$ cat src/rtl/id_ex_pipeline_reg.sv
// ID/EX pipeline register: one-cycle capture of Decode fields with load-use bubble
// insertion, external hold and flush. Bubble counter built only when IDEX_PERF_CNT_EN is defined.
module id_ex_pipeline_reg #(
  parameter int unsigned DATA_W     = 32,
  parameter int unsigned REG_ADDR_W = 5
) (
  input  logic                  Clk,
  input  logic                  Rst,
  input  logic                  Stall_in,
  input  logic                  Flush_in,
  input  logic                  id_valid,
  input  logic [DATA_W-1:0]     id_reg_data1,
  input  logic [DATA_W-1:0]     id_reg_data2,
  input  logic [DATA_W-1:0]     id_sign_ext,
  input  logic [REG_ADDR_W-1:0] id_rs,
  input  logic [REG_ADDR_W-1:0] id_rt,
  input  logic [REG_ADDR_W-1:0] id_rd,
  input  logic [REG_ADDR_W-1:0] id_shamt,
  input  logic [5:0]            id_func,
  input  logic                  id_alusrc,
  input  logic [1:0]            id_regdst,
  input  logic [3:0]            id_aluop,
  input  logic                  id_regwrite,
  input  logic                  id_memread,
  input  logic                  id_memwrite,
  input  logic                  id_memtoreg,
  output logic                  ex_valid,
  output logic [DATA_W-1:0]     ex_reg_data1,
  output logic [DATA_W-1:0]     ex_reg_data2,
  output logic [DATA_W-1:0]     ex_sign_ext,
  output logic [REG_ADDR_W-1:0] ex_rs,
  output logic [REG_ADDR_W-1:0] ex_rt,
  output logic [REG_ADDR_W-1:0] ex_rd,
  output logic [REG_ADDR_W-1:0] ex_shamt,
  output logic [5:0]            ex_func,
  output logic                  ex_alusrc,
  output logic [1:0]            ex_regdst,
  output logic [3:0]            ex_aluop,
  output logic                  ex_regwrite,
  output logic                  ex_memread,
  output logic                  ex_memwrite,
  output logic                  ex_memtoreg,
  output logic                  hazard_stall,
  output logic [31:0]           perf_bubbles
);

  localparam int unsigned FUNC_W   = 6;
  localparam int unsigned REGDST_W = 2;
  localparam int unsigned ALUOP_W  = 4;
  localparam int unsigned PERF_W   = 32;

  typedef struct packed {
    logic                  valid;
    logic [DATA_W-1:0]     reg_data1;
    logic [DATA_W-1:0]     reg_data2;
    logic [DATA_W-1:0]     sign_ext;
    logic [REG_ADDR_W-1:0] rs;
    logic [REG_ADDR_W-1:0] rt;
    logic [REG_ADDR_W-1:0] rd;
    logic [REG_ADDR_W-1:0] shamt;
    logic [FUNC_W-1:0]     func;
    logic                  alusrc;
    logic [REGDST_W-1:0]   regdst;
    logic [ALUOP_W-1:0]    aluop;
    logic                  regwrite;
    logic                  memread;
    logic                  memwrite;
    logic                  memtoreg;
  } ex_fields_t;

  ex_fields_t w_id;
  ex_fields_t r_ex;
  logic       w_hazard;
  logic       w_bubble;

  assign w_id = {id_valid, id_reg_data1, id_reg_data2, id_sign_ext,
                 id_rs, id_rt, id_rd, id_shamt, id_func, id_alusrc,
                 id_regdst, id_aluop, id_regwrite, id_memread,
                 id_memwrite, id_memtoreg};

  // Load in EX whose destination is a source of the instruction in Decode
  assign w_hazard = r_ex.valid & r_ex.memread & (r_ex.rt != '0)
                  & ((r_ex.rt == id_rs) | (r_ex.rt == id_rt))
                  & id_valid & ~Stall_in;

  // Flush overrides the hold; a hazard is already masked by the hold
  assign w_bubble = Flush_in | w_hazard;

  always_ff @(posedge Clk) begin
    if (Rst || w_bubble) begin
      r_ex <= '0;
    end else if (!Stall_in) begin
      r_ex <= id_valid ? w_id : '0;
    end
  end

  assign ex_valid     = r_ex.valid;
  assign ex_reg_data1 = r_ex.reg_data1;
  assign ex_reg_data2 = r_ex.reg_data2;
  assign ex_sign_ext  = r_ex.sign_ext;
  assign ex_rs        = r_ex.rs;
  assign ex_rt        = r_ex.rt;
  assign ex_rd        = r_ex.rd;
  assign ex_shamt     = r_ex.shamt;
  assign ex_func      = r_ex.func;
  assign ex_alusrc    = r_ex.alusrc;
  assign ex_regdst    = r_ex.regdst;
  assign ex_aluop     = r_ex.aluop;
  assign ex_regwrite  = r_ex.regwrite;
  assign ex_memread   = r_ex.memread;
  assign ex_memwrite  = r_ex.memwrite;
  assign ex_memtoreg  = r_ex.memtoreg;
  assign hazard_stall = w_hazard;

`ifdef IDEX_PERF_CNT_EN
  logic [PERF_W-1:0] r_perf_cnt;

  // Counts hazard and flush bubbles only; wraps naturally
  always_ff @(posedge Clk) begin
    if (Rst) begin
      r_perf_cnt <= '0;
    end else if (w_bubble) begin
      r_perf_cnt <= r_perf_cnt + PERF_W'(1);
    end
  end

  assign perf_bubbles = r_perf_cnt;
`else
  assign perf_bubbles = 32'h0;
`endif

endmodule

$ cat config.mk
export PLATFORM = asap7
export DESIGN_NAME = id_ex_pipeline_reg
export DESIGN_NICKNAME = d
export VERILOG_FILES = /design/src/rtl/id_ex_pipeline_reg.sv
export SDC_FILE = /design/constraint.sdc
export NUM_CORES = 1
export LEC_CHECK = 0
export ABC_AREA = 1
export BUFFER_PORTS_ARGS = -buffer_cell BUFx3_ASAP7_75t_R
export CAP_MARGIN = 20
export CORE_MARGIN = 2
export CORE_UTILIZATION = 50
export CORNER = TC
export DETAILED_ROUTE_END_ITERATION = 12
export HOLD_SLACK_MARGIN = 3.0
export PLACE_DENSITY_LB_ADDON = 0.25
export REMOVE_ABC_BUFFERS = 1
export SLEW_MARGIN = 20
export SYNTH_ARGS = -nofsm -noshare
export SYNTH_HDL_FRONTEND = slang
export SYNTH_SLANG_ARGS = --single-unit
$ cat constraint.sdc
# times in ps, capacitances in fF
create_clock -name Clk -period 305 [get_ports Clk]
set_input_delay 45.75 -clock Clk [delete_from_list [all_inputs] [get_ports Clk]]
set_output_delay 45.75 -clock Clk [all_outputs]
set_load 5 [all_outputs]
[After elaboration in Yosys (flattened, before gate mapping)]
Index checks and enable logic that the tools add are counted.
Operators by class
  bitwise logic cells: 8
  mux-type cells: 1
  reductions and logical operators: 2
  equality and inequality tests: 2
Operators by type and width (number)
  $mux 134: 1
  $eq 5x5->1: 2
  $and 1x1->1: 5
  $reduce_bool 5->1: 1
  $or 1x1->1: 2
  $logic_or 1x1->1: 1
  $not 1->1: 1
Storage, ports and cells
  register bits: 134
  input port bits: 138
  word-level logic and storage cells: 29
  output and inout bits: 167

[Logic depth before layout (Yosys ltp)]
Gate-level depths: netlist (run 1).
  depth after elaboration: 7
  mapped depth: 9
  gate-level depth less buffers: 6

[Least setup slack after synthesis (run 1)]
No wires, ideal clock.
  kind: flip-flop to flip-flop
  start: register r_ex, in the netlist ex_rt[2]
  end: register r_ex, in the netlist ex_reg_data1[0]
  period minus slack after synthesis: 269.9 ps
  stages on the path, launching flop included: 9
  arrival time: 248.4 ps
  slack: 35.1 ps
  library setup time: 21.5 ps
  cells stage by stage: DFFHQNx1 -> INVx1 -> OR3x1 -> OAI21x1 -> AOI21x1 -> BUFx3 -> BUFx6f -> BUFx6f -> NOR3x1
On the way
  word-level cells in the longest chain between the ends: 7
  elaborated cells between the ends (all ways): 10
  classes of those cells: 2 x eq/ne; 6 x bitwise; 2 x reduce/logical
RTL lines
  from (decl): RTL line 72  | ex_fields_t r_ex;
  from (signal assigned): RTL line 93  | r_ex <= id_valid ? w_id : '0;
  $eq 5x5->1 or $reduce_bool 5->1 (tied branches): RTL line 83, 82
  $or 1x1->1 or $and 1x1->1 (tied branches): RTL line 83, 82
  $and 1x1->1 *: RTL line 83  | & ((r_ex.rt == id_rs) | (r_ex.rt == id_rt))
  $and 1x1->1 * (2 in series): RTL line 84  | & id_valid & ~Stall_in;
  $or 1x1->1 *: RTL line 87  | assign w_bubble = Flush_in | w_hazard;
  $logic_or 1x1->1 *: RTL line 90  | if (Rst || w_bubble) begin
Every way passes the cells marked *; elsewhere a longest branch is shown, timed or not.
A chain may end at the register's enable or synchronous reset.

[Worst setup path in the final report (run 1)]
  start: register r_ex, in the netlist ex_rt[3]
  end: output hazard_stall
On the way
  word-level cells in the longest chain between the ends: 5
  elaborated cells between the ends (all ways): 8
  classes of those cells: 2 x eq/ne; 5 x bitwise; 1 x reduce/logical
RTL lines
  $eq 5x5->1 or $reduce_bool 5->1 (tied branches): RTL line 83, 82
  $or 1x1->1 or $and 1x1->1 (tied branches): RTL line 83, 82
  $and 1x1->1 *: RTL line 83
  $and 1x1->1 * (2 in series): RTL line 84
  to (decl): RTL line 43  | output logic hazard_stall,
Marked as above.

==> run metrics, run 1 <==
status complete, but fails checks; violated checks negative setup slack; Setup Viol. Count Final 1; Peak VDD IR 5.24 mV; critical path data arrival time 275 ps; placed insts 979; FMAX 3120 MHz; DRC Markers 0; CP max FO 3; total global-route track usage 9.92%; Reg2Reg Setup Slack 14 ps; Layout Utilization 74.3%; P&R area growth vs syn 43.6%; Lkg Pwr 131 nW; Crit Reg-Reg Startpoint ex_rt[3]$_SDFFE_PP0N_; sequential element share of the synthesized area 40.6%; GRT overflow 0; DIE AREA 319 µm²; Synth async-reset ratio 0%; initial core utilization 51.8%; worst hold path class primary input to flop; # rows 50; Max-Cap Viols 0; leading post-synthesis cells by instance count INVx1, DFFHQNx1, NOR3x1, AOI22x1, BUFx2; Syn Inst Count 652; Core Area 186 µm²; worst-case clock buffer depth 2; Layout Nets 1195; Die Ht 17.9 µm; Hold WS 5.34 ps; drt first pass iters 4; CTS Sinks 134; via count 7735; CTS Root Buffer Type BUFx4; period utilization 105%; CP cell instances XNOR2x2 -> NOR2x1 -> NAND3x1 -> AOI21x1 -> BUFx6f -> BUFx12f; I/O pins 305; ratio of cells with drive above 1 in the final layout 45.8%; # fillers 805; TritonCTS clock tree done; Clock Latency Late Sink 83 ps; Hold Vio Cnt, Final 0; Worst Hold Path Cells 4; wire per inst 2.34 µm; ANT cells 0; fin cells 1170; PD cells 10500 nW/µm²; first-pass GRT wire length 4090 µm; Layout Skew 5.31 ps; Clock transition at path regs 16 ps; H-tree levels 4; dominant cells by area after synthesis DFFHQNx1, NOR3x1, AOI22x1; CP Launch Type flop; minimum clock period 321 ps; detailed placement HPWL 1910 µm; final wirelength 2740 µm; Synth top area share 40.6%; hold_sp id_reg_data1[8]; slack of the critical path -15.9 ps; slowest stage delay, CP 62 ps; Reg-to-Reg End ex_sign_ext[2]$_SDFFE_PP0N_; GP Congestion 0.591; largest net degree at the start of global routing 70; yosys warns 1; Syn Area/Cell 0.148 µm²; vias per inst 6.61; fin. max-slew vios 0; count of state elements after synthesis 134; First DRT Iteration DRCs 199; WHS Endpoint ex_reg_data1[8]$_SDFFE_PP0N_; CP Class flop to primary output; antenna-violating nets left 0; RSZ-0062 raised after global routing yes; Worst slew margin 24.7%; ys flop type DFFHQNx1; critical path capture point type primary output; slowest cell on the critical path DFFHQNx1; Overall Power 1.45 mW; dominant cell type by area after synthesis DFFHQNx1; most common cell in the netlist INVx1; port bufs 272; worst path required time 259 ps; die width 17.9 µm; number of global-route vias before repair 7465; Yosys cell types 19; worst r2r path cells 8; clock buffer count from CTS 17; Worst-Margin Slew 241 ps; Cell Area, Synth 96.2 µm²
[worst max-delay path, delay by kind of cell, from the launching register on]
family / cells / cell delay, ps
buffers and inverters: 2 / 38
and+or+nand+nor: 2 / 30
DFF: 1 / 62
AOI/OAI and AO/OA: 1 / 18
xor gates and xnor gates: 1 / 41
[repair_timing]
item / in CTS / in global routing
hold buffers: 138 / 18
gates resized for setup: 3 / 0
hold endpoints to repair: 133 / 18
endpoints found under the setup margin: 1 / 1
setup buffers: 2 / 1
pin swaps: 3 / 3
[cell families (layout without fill, tap and decap cells)]
| family | count (synthesis) | after routing | share of synthesized area, % |
|---|---|---|---|
| AO/OA/AOI/OAI | 136 | 136 | 20.5 |
| other | 1 | 32 | 0.0454 |
| AND/OR/NAND/NOR | 145 | 145 | 23.5 |
| XOR/XNOR | 10 | 10 | 1.67 |
| flip-flops | 134 | 134 | 40.6 |
| buffers and inverters | 226 | 613 | 13.6 |
[cell type report]
cell class              count  area, µm²  share of cell area [%]
flip-flops and latches    134       39.1                    28.3
inverters                 135       5.90                    4.27
repair buffers            446       38.1                    27.5
tie cells                  32       1.40                    1.01
multi-input cells         291       44.0                    31.8
clock inverters             4      0.335                   0.243
clock buffers              28       6.47                    4.69
well taps                 100       2.92                    2.11
[metal layers]
layer	wire length, µm	up-vias	track usage, %	part of all wire [%]
M3	1240	620	18.6	45
M7	0	-	0	0
M5	159	0	3.69	5.8
M6	0	0	0	0
M2	933	4016	20.1	34
M4	404	174	6.48	15
M1	-	2925	-	-
[cells in the final DEF (no fill, tap or decap), types with 2 or more instances in the layout]
master	count
AOI21x1	2
AOI22x1	133
BUFx10	22
BUFx2	157
BUFx24	6
BUFx3	277
BUFx4f	3
BUFx6f	7
DFFHQNx1	134
INVx1	135
INVx3	3
NAND3x1	2
NOR2x1	4
NOR3x1	134
TIELOx1	32
XNOR2x2	8
XOR2x2	2
[power by group]
part / leakage, nW / internal [mW] / total (mW) / switching (mW)
clock network: 10.3 / 0.454 / 0.672 / 0.218
logic: 91.1 / 0.104 / 0.237 / 0.133
registers: 29.5 / 0.536 / 0.540 / 0.00337
total: 131 / 1.09 / 1.45 / 0.354
[worst max-delay path by stage]
stage                     startpoint                       end  slack (ps)  cells after the start
2_1_floorplan               id_valid  ex_aluop[0]$_SDFFE_PP0N_       -1002                      6
3_3_place_gp   ex_rt[0]$_SDFFE_PP0N_   ex_func[3]$_SDFFE_PP0N_          46                      7
3_5_place_dp   ex_rt[0]$_SDFFE_PP0N_  ex_shamt[2]$_SDFFE_PP0N_          43                      7
4_1_cts        ex_rt[0]$_SDFFE_PP0N_              hazard_stall         -21                      6
5_1_grt        ex_rt[3]$_SDFFE_PP0N_              hazard_stall         -26                      6
6_report       ex_rt[3]$_SDFFE_PP0N_              hazard_stall         -16                      6
[state kept, by name, summed over array words and instances (netlist names), 4 cells and up]
signal        flops
ex_reg_data1     32
ex_reg_data2     32
ex_sign_ext      32
ex_func           6
ex_rd             5
ex_rs             5
ex_rt             5
ex_shamt          5
ex_aluop          4
[through the flow]
| step | setup slack [ps] | TNS [ps] | cell area [µm²] |
|---|---|---|---|
| final | -15.9 | -15.9 | 138 |
| after global routing | -26.1 | -26.1 | 138 |
| after CTS | -21.2 | -21.2 | 137 |
| after detailed placement | 43.4 | 0 | 120 |
| after global placement | 45.6 | 0 | 120 |
| after floorplan | -1002 | -135151 | 90.4 |
(Power assumes the default switching activity.)
==> inputs of run 2 (changes only) <==
Settings changed: ABC_AREA 1 to not set, CORE_MARGIN 2 to 1, CORE_UTILIZATION 50 to 49.
==> run 2 against run 1 <==
The run still ends with negative setup slack unresolved. Fmax down 5.7%. Setup slack worse by 19 ps. Via count decreased by 4.9%. Wire length down 20%. Global-route usage up 1.6 points.
==> run metrics, run 2 <==
Syn Inst Count 646 (-0.92%); Sw Share 23.7% (-0.78 points); minimum clock period 340 ps (+19.4 ps); ANT cells 0 (unchanged); GP Congestion 0.584 (-1.2%); P_sw 0.306 mW (-14%); Lkg Pwr 121 nW (-7.7%); status complete, but fails checks; H-tree levels 4 (unchanged); GRT overflow 0 (unchanged); clock buffer count from CTS 17 (unchanged); worst path required time 259 ps (about the same); DRC Markers 0 (unchanged); Core Area 169 µm² (-8.9%); ys flop type DFFHQNx1; Syn Area/Cell 0.131 µm² (-11%); RSZ-0062 raised after global routing yes; leading post-synthesis cells by instance count INVx1, DFFHQNx1, AO22x1, AND3x1, BUFx2; Cell Area, Synth 84.4 µm² (-12%); antenna-violating nets left 0 (unchanged); violated checks negative setup slack; Layout Nets 1161 (-2.8%); port bufs 272 (unchanged); First DRT Iteration DRCs 200 (+0.50%); FMAX 2940 MHz (-5.7%); dominant cells by area after synthesis DFFHQNx1, AO22x1, AND3x1; Clock Power Share 43.9% (-2.5 points); CP max FO 4 (+1); initial core utilization 49.8% (-1.9 points); CP cell instances XNOR2x2 -> OR5x1 -> AO21x2 -> INVx2 -> BUFx6f; wire per inst 1.93 µm (-18%); most common cell in the netlist INVx1; fin. max-slew vios 0 (unchanged); Hold Vio Cnt, Final 0 (unchanged); total global-route track usage 11.5% (+1.6 points); largest net degree at the start of global routing 135 (+93%); first-pass GRT wire length 3460 µm (-16%); ratio of cells with drive above 1 in the final layout 49.3% (+3.5 points); period utilization 112% (+6.4 points); drt first pass iters 4 (unchanged); slowest cell on the critical path DFFHQNx1; via count 7354 (-4.9%); I/O pins 305 (unchanged); final wirelength 2190 µm (-20%); number of global-route vias before repair 7349 (-1.6%); CP Class flop to primary output; # rows 48 (-4.0%); Peak VDD IR 4.84 mV (-7.7%); slowest stage delay, CP 66 ps (+4 ps); commonest non-fill, non-tap cell in the layout BUFx3; sequential element share of the synthesized area 46.3% (+5.7 points); Yosys cell types 14 (-5); critical path data arrival time 295 ps (+19 ps); P&R area growth vs syn 44.9%; share of total power in combinational logic 14.3% (-2.1 points); CP Launch Type flop; detailed placement HPWL 1480 µm (-23%); worst-case clock buffer depth 2 (unchanged); Setup Viol. Count Final 1 (unchanged); Overall Power 1.29 mW (-11%); yosys warns 1 (unchanged); dominant cell type by area after synthesis DFFHQNx1; Layout Skew 5.17 ps (-0.136 ps); CTS Root Buffer Type BUFx4; vias per inst 6.50 (-1.7%); worst hold path class primary input to flop; DIE AREA 229 µm² (-28%); Max-Cap Viols 0 (unchanged); Synth async-reset ratio 0% (unchanged); count of state elements after synthesis 134 (unchanged); Worst-Margin Slew 153 ps (-88.1 ps); Int Power 0.987 mW (-9.8%); sequential share of power 41.8% (+4.6 points); die width 15.1 µm (-15%); TNS Setup -35.3 ps (-19.4 ps); critical path capture point type primary output; TritonCTS clock tree done; slack of the critical path -35.3 ps (-19.4 ps); Worst slew margin 52.3% (+28 points); Clock transition at path regs 16 ps (about the same); most frequent cells in the layout BUFx3, INVx1, BUFx2, DFFHQNx1, AO22x1; CTS Sinks 134 (unchanged); Synth top area share 46.3% (+5.7 points); Clock Latency Late Sink 82 ps (about the same); Die Ht 15.1 µm (-15%); PD cells 10600 nW/µm² (+0.86%)
## run 2: cell count changes in the layout (fill, tap and decap cells not counted), moves of 3 or more
cell / delta
NOR3x1: -134
AO22x1: +133
AOI22x1: -133
AND3x1: +83
AND3x2: +50
BUFx2: -23
BUFx24: -4
BUFx6f: -4
BUFx10: -3
OR5x1: +3
## run 2: cells by family after synthesis
family,Yosys count,synth area share (%)
buf+inv,226,15.4
xor+xnor,10,1.90
compound gates,135,20.9
simple gates,140,15.5
flops,134,46.3
other cells,1,0.0518
## run 2: worst paths after layout
| check | slack [ps] | startpoint | depth (start not counted) | endpoint |
|---|---|---|---|---|
| worst max-delay path | -35 | ex_rt[0]$_SDFFE_PP0N_ | 5 | hazard_stall |
| worst min-delay path | 14 | id_reg_data1[17] | 4 | ex_reg_data1[17]$_SDFFE_PP0N_ |
| worst max register to register | 5 | ex_rt[0]$_SDFFE_PP0N_ | 6 | ex_reg_data1[5]$_SDFFE_PP0N_ |
| worst min register to register | 81 | ex_reg_data1[17]$_SDFFE_PP0N_ | 3 | ex_reg_data1[17]$_SDFFE_PP0N_ |
## run 2: layer usage
layer | wire length (µm) | global-route usage, %
M3 | 994 | 21.8
M4 | 295 | 5.58
M2 | 747 | 24.0
M5 | 146 | 5.34
M6 | 0 | 0
M7 | 0 | 0
## run 2: stage by stage
step	area (µm²)	setup WS [ps]	utilization [%]	hold slack, ps	std cells
after floorplan	78.7	-316	-	67.6	587
after CTS	122	-33.3	72.1	11.5	1131
after detailed placement	107	35.3	62.9	81.0	965
after global placement	107	38.4	62.9	80.5	965
after global routing	122	-43.0	72.2	9.95	1132
final	122	-35.3	72.2	13.7	1132
## run 2: worst max-delay path, delay by kind of cell (launching register included)
kind,cells,cell delay [ps]
xor gates and xnor gates,1,42
buffers and inverters,2,28
DFF,1,66
AOI/OAI and AO/OA,1,29
and+or+nand+nor,1,46
## run 2: power by group through the flow
| stage | sequential, mW | clock (mW) | combinational, mW |
|---|---|---|---|
| 2_1_floorplan | 0.555 | 0 | 0.0859 |
| 3_3_place_gp | 0.556 | 0 | 0.152 |
| 3_5_place_dp | 0.556 | 0 | 0.153 |
| 4_1_cts | 0.540 | 0.571 | 0.184 |
| 5_1_grt | 0.539 | 0.587 | 0.193 |
| 6_report | 0.540 | 0.568 | 0.185 |
## run 2: area by class of cell
| class | count | area [µm²] |
|---|---|---|
| tap | 96 | 2.80 |
| tie | 32 | 1.40 |
| timing repair buffer | 417 | 35.0 |
| fill | 761 | 47.1 |
| multi-input combinational | 285 | 32.3 |
| clock inverter | 7 | 0.612 |
| clock buffer | 25 | 5.07 |
| inverter | 136 | 5.96 |
| sequential | 134 | 39.1 |
## run 2: repair_timing
| action | 4_1_cts | 5_1_grt |
|---|---|---|
| hold buffers | 133 | 0 |
| setup buffers | 1 | 1 |
| pin swaps | 6 | 1 |
| hold endpoints to repair | 133 | 0 |
| gates cloned | 0 | 0 |
| gates resized for setup | 3 | 1 |
| endpoints found under the setup margin | 1 | 24 |
==> inputs of run 3 (changes only) <==
Settings changed: CORE_MARGIN 1 to 3, CORE_UTILIZATION 49 to 45.
==> run 3 against run 2 <==
The flow still finishes with violations (negative setup slack). Final cell count about the same. Total power increased by 1.4%. Final area is 0.18% higher. Register-to-register slack gained 4 ps. Hold slack improved by 0.98 ps. Fmax is 0.96% lower. Global-route usage shrank 3.1 points. Wire length grew 30%. Sequential power barely moved. Count of clock-buffer cells in the layout unchanged.
==> run metrics, run 3 (synthesized netlist as in run 2, its figures left out) <==
drt first pass iters 4 (unchanged); CTS Sinks 134 (unchanged); fin cells 1133 (+0.088%); status complete, but fails checks; clock buffer count from CTS 17 (unchanged); Setup Viol. Count Final 1 (unchanged); Overall Power 1.31 mW (+1.4%); worst path required time 259 ps (about the same); Clock Latency Late Sink 82 ps (about the same); Worst Path Buf+Inv 2 (unchanged); CP max FO 4 (unchanged); CP Class flop to primary output; initial core utilization 46.7% (-3.1 points); Peak VDD IR 4.17 mV (-14%); die width 19.7 µm (+30%); H-tree levels 4 (unchanged); PD cells 10700 nW/µm² (+1.3%); area of the multi-input gates 32.3 µm² (unchanged); CP Depth 5 (unchanged); # fillers 846 (+11%); final wirelength 2840 µm (+30%); Worst-Margin Slew 284 ps (+131 ps); worst r2r path cells 6 (unchanged); CTS Root Buffer Type BUFx4; Die Ht 19.7 µm (+30%); critical path data arrival time 298 ps (+3 ps); Lkg Pwr 121 nW (+0.21%); P&R area growth vs syn 45.1%; TNS Setup -38.6 ps (-3.28 ps); most frequent cells in the layout BUFx3, INVx1, DFFHQNx1; RSZ-0062 raised after global routing yes; WL M3 1090 µm (+9.3%); Worst Hold Path Cells 4 (unchanged); detailed placement HPWL 2100 µm (+42%); critical path capture point type primary output; port bufs 272 (unchanged); slowest cell on the critical path DFFHQNx1; slowest stage delay, CP 66 ps (about the same); Layout Nets 1161 (unchanged); ANT cells 0 (unchanged); CP cell instances XNOR2x2 -> OR5x1 -> AO21x2 -> INVx2 -> BUFx6f; Setup Slack @ Placement 28.9 ps (-6.41 ps); Layout Skew 4.52 ps (-0.647 ps); GP Congestion 0.543 (-7.0%); violated checks negative setup slack; # rows 49 (+2.1%); max layer used M5; wire per inst 2.50 µm (+30%); I/O pins 305 (unchanged); antenna-violating nets left 0 (unchanged); FMAX 2910 MHz (-0.96%); Clock transition at path regs 16 ps (about the same); total global-route track usage 8.47% (-3.1 points); M4 WL 554 µm (+88%); largest net degree at the start of global routing 135 (unchanged); Hold Vio Cnt, Final 0 (unchanged); worst hold path class primary input to flop; minimum clock period 344 ps (+3.28 ps); CP Launch Type flop; Hold WS 14.7 ps (+0.982 ps); delay-heaviest family, CP flip-flops; commonest non-fill, non-tap cell in the layout BUFx3; vias per inst 6.43 (-0.97%); first-pass GRT wire length 4080 µm (+18%); DRC Markers 0 (unchanged); M2 Wirelength 929 µm (+24%); fin. max-slew vios 0 (unchanged); via count 7289 (-0.88%); ratio of cells with drive above 1 in the final layout 49.3% (about the same); placed insts 966 (+0.10%); Max-Cap Viols 0 (unchanged); GRT overflow 0 (unchanged); DIE AREA 388 µm² (+70%); slack of the critical path -38.6 ps (-3.28 ps); Worst slew margin 11.2% (-41 points); Reg area 39.1 µm² (unchanged); number of global-route vias before repair 7103 (-3.3%); TritonCTS clock tree done; Core Area 181 µm² (+6.7%); period utilization 113% (+1.1 points); worst-case clock buffer depth 2 (unchanged); First DRT Iteration DRCs 255 (+28%)
## run 3: layout make-up
class	count	area share, %
Sequential cell	134	31.9
Timing Repair Buffer	417	28.6
Multi-Input combinational cell	285	26.4
Inverter	136	4.87
Clock buffer	25	4.32
Tap cell	98	2.33
Tie cell	32	1.14
Clock inverter	6	0.452
## run 3: routing by layer
layer	up-vias	GRT usage [%]
M7	-	0
M6	0	0
M5	0	4.80
M4	163	8.25
M3	562	13.9
M2	3707	15.5
M1	2857	-
## run 3: final timing paths
check / start / to / slack (ps)
setup / recovery: ex_rt[3]$_SDFFE_PP0N_ / hazard_stall / -39
hold / removal: id_sign_ext[8] / ex_sign_ext[8]$_SDFFE_PP0N_ / 15
setup reg to reg: ex_rt[3]$_SDFFE_PP0N_ / ex_reg_data2[16]$_SDFFE_PP0N_ / 9
hold reg to reg: ex_func[3]$_SDFFE_PP0N_ / ex_func[3]$_SDFFE_PP0N_ / 81
## run 3: what timing repair did
item                                    4_1_cts  5_1_grt
hold buffers                                133        0
gates resized for setup                       2        0
endpoints found under the hold margin       133        0
endpoints found under the setup margin        1        1
pin swaps                                     4        4
setup buffers                                 1        2
## run 3: metrics by stage
step                      util, %  area [µm²]
after floorplan                 -        78.7
after global placement       59.0         107
after detailed placement     59.0         107
after CTS                    67.7         122
after global routing         67.8         122
final                        67.8         122
## run 3: report_power, final
group	switching, mW	internal, mW	total (mW)
Combinational	0.0897	0.0975	0.187
Sequential	0.00337	0.536	0.540
Clock	0.214	0.371	0.585
## run 3: worst register-to-register path: stages (launching register included)
cell      delay, ps
DFFHQNx1         66
XNOR2x2          41
OR5x1            47
AO21x2           31
BUFx3            22
BUFx3            42
AND3x2           41
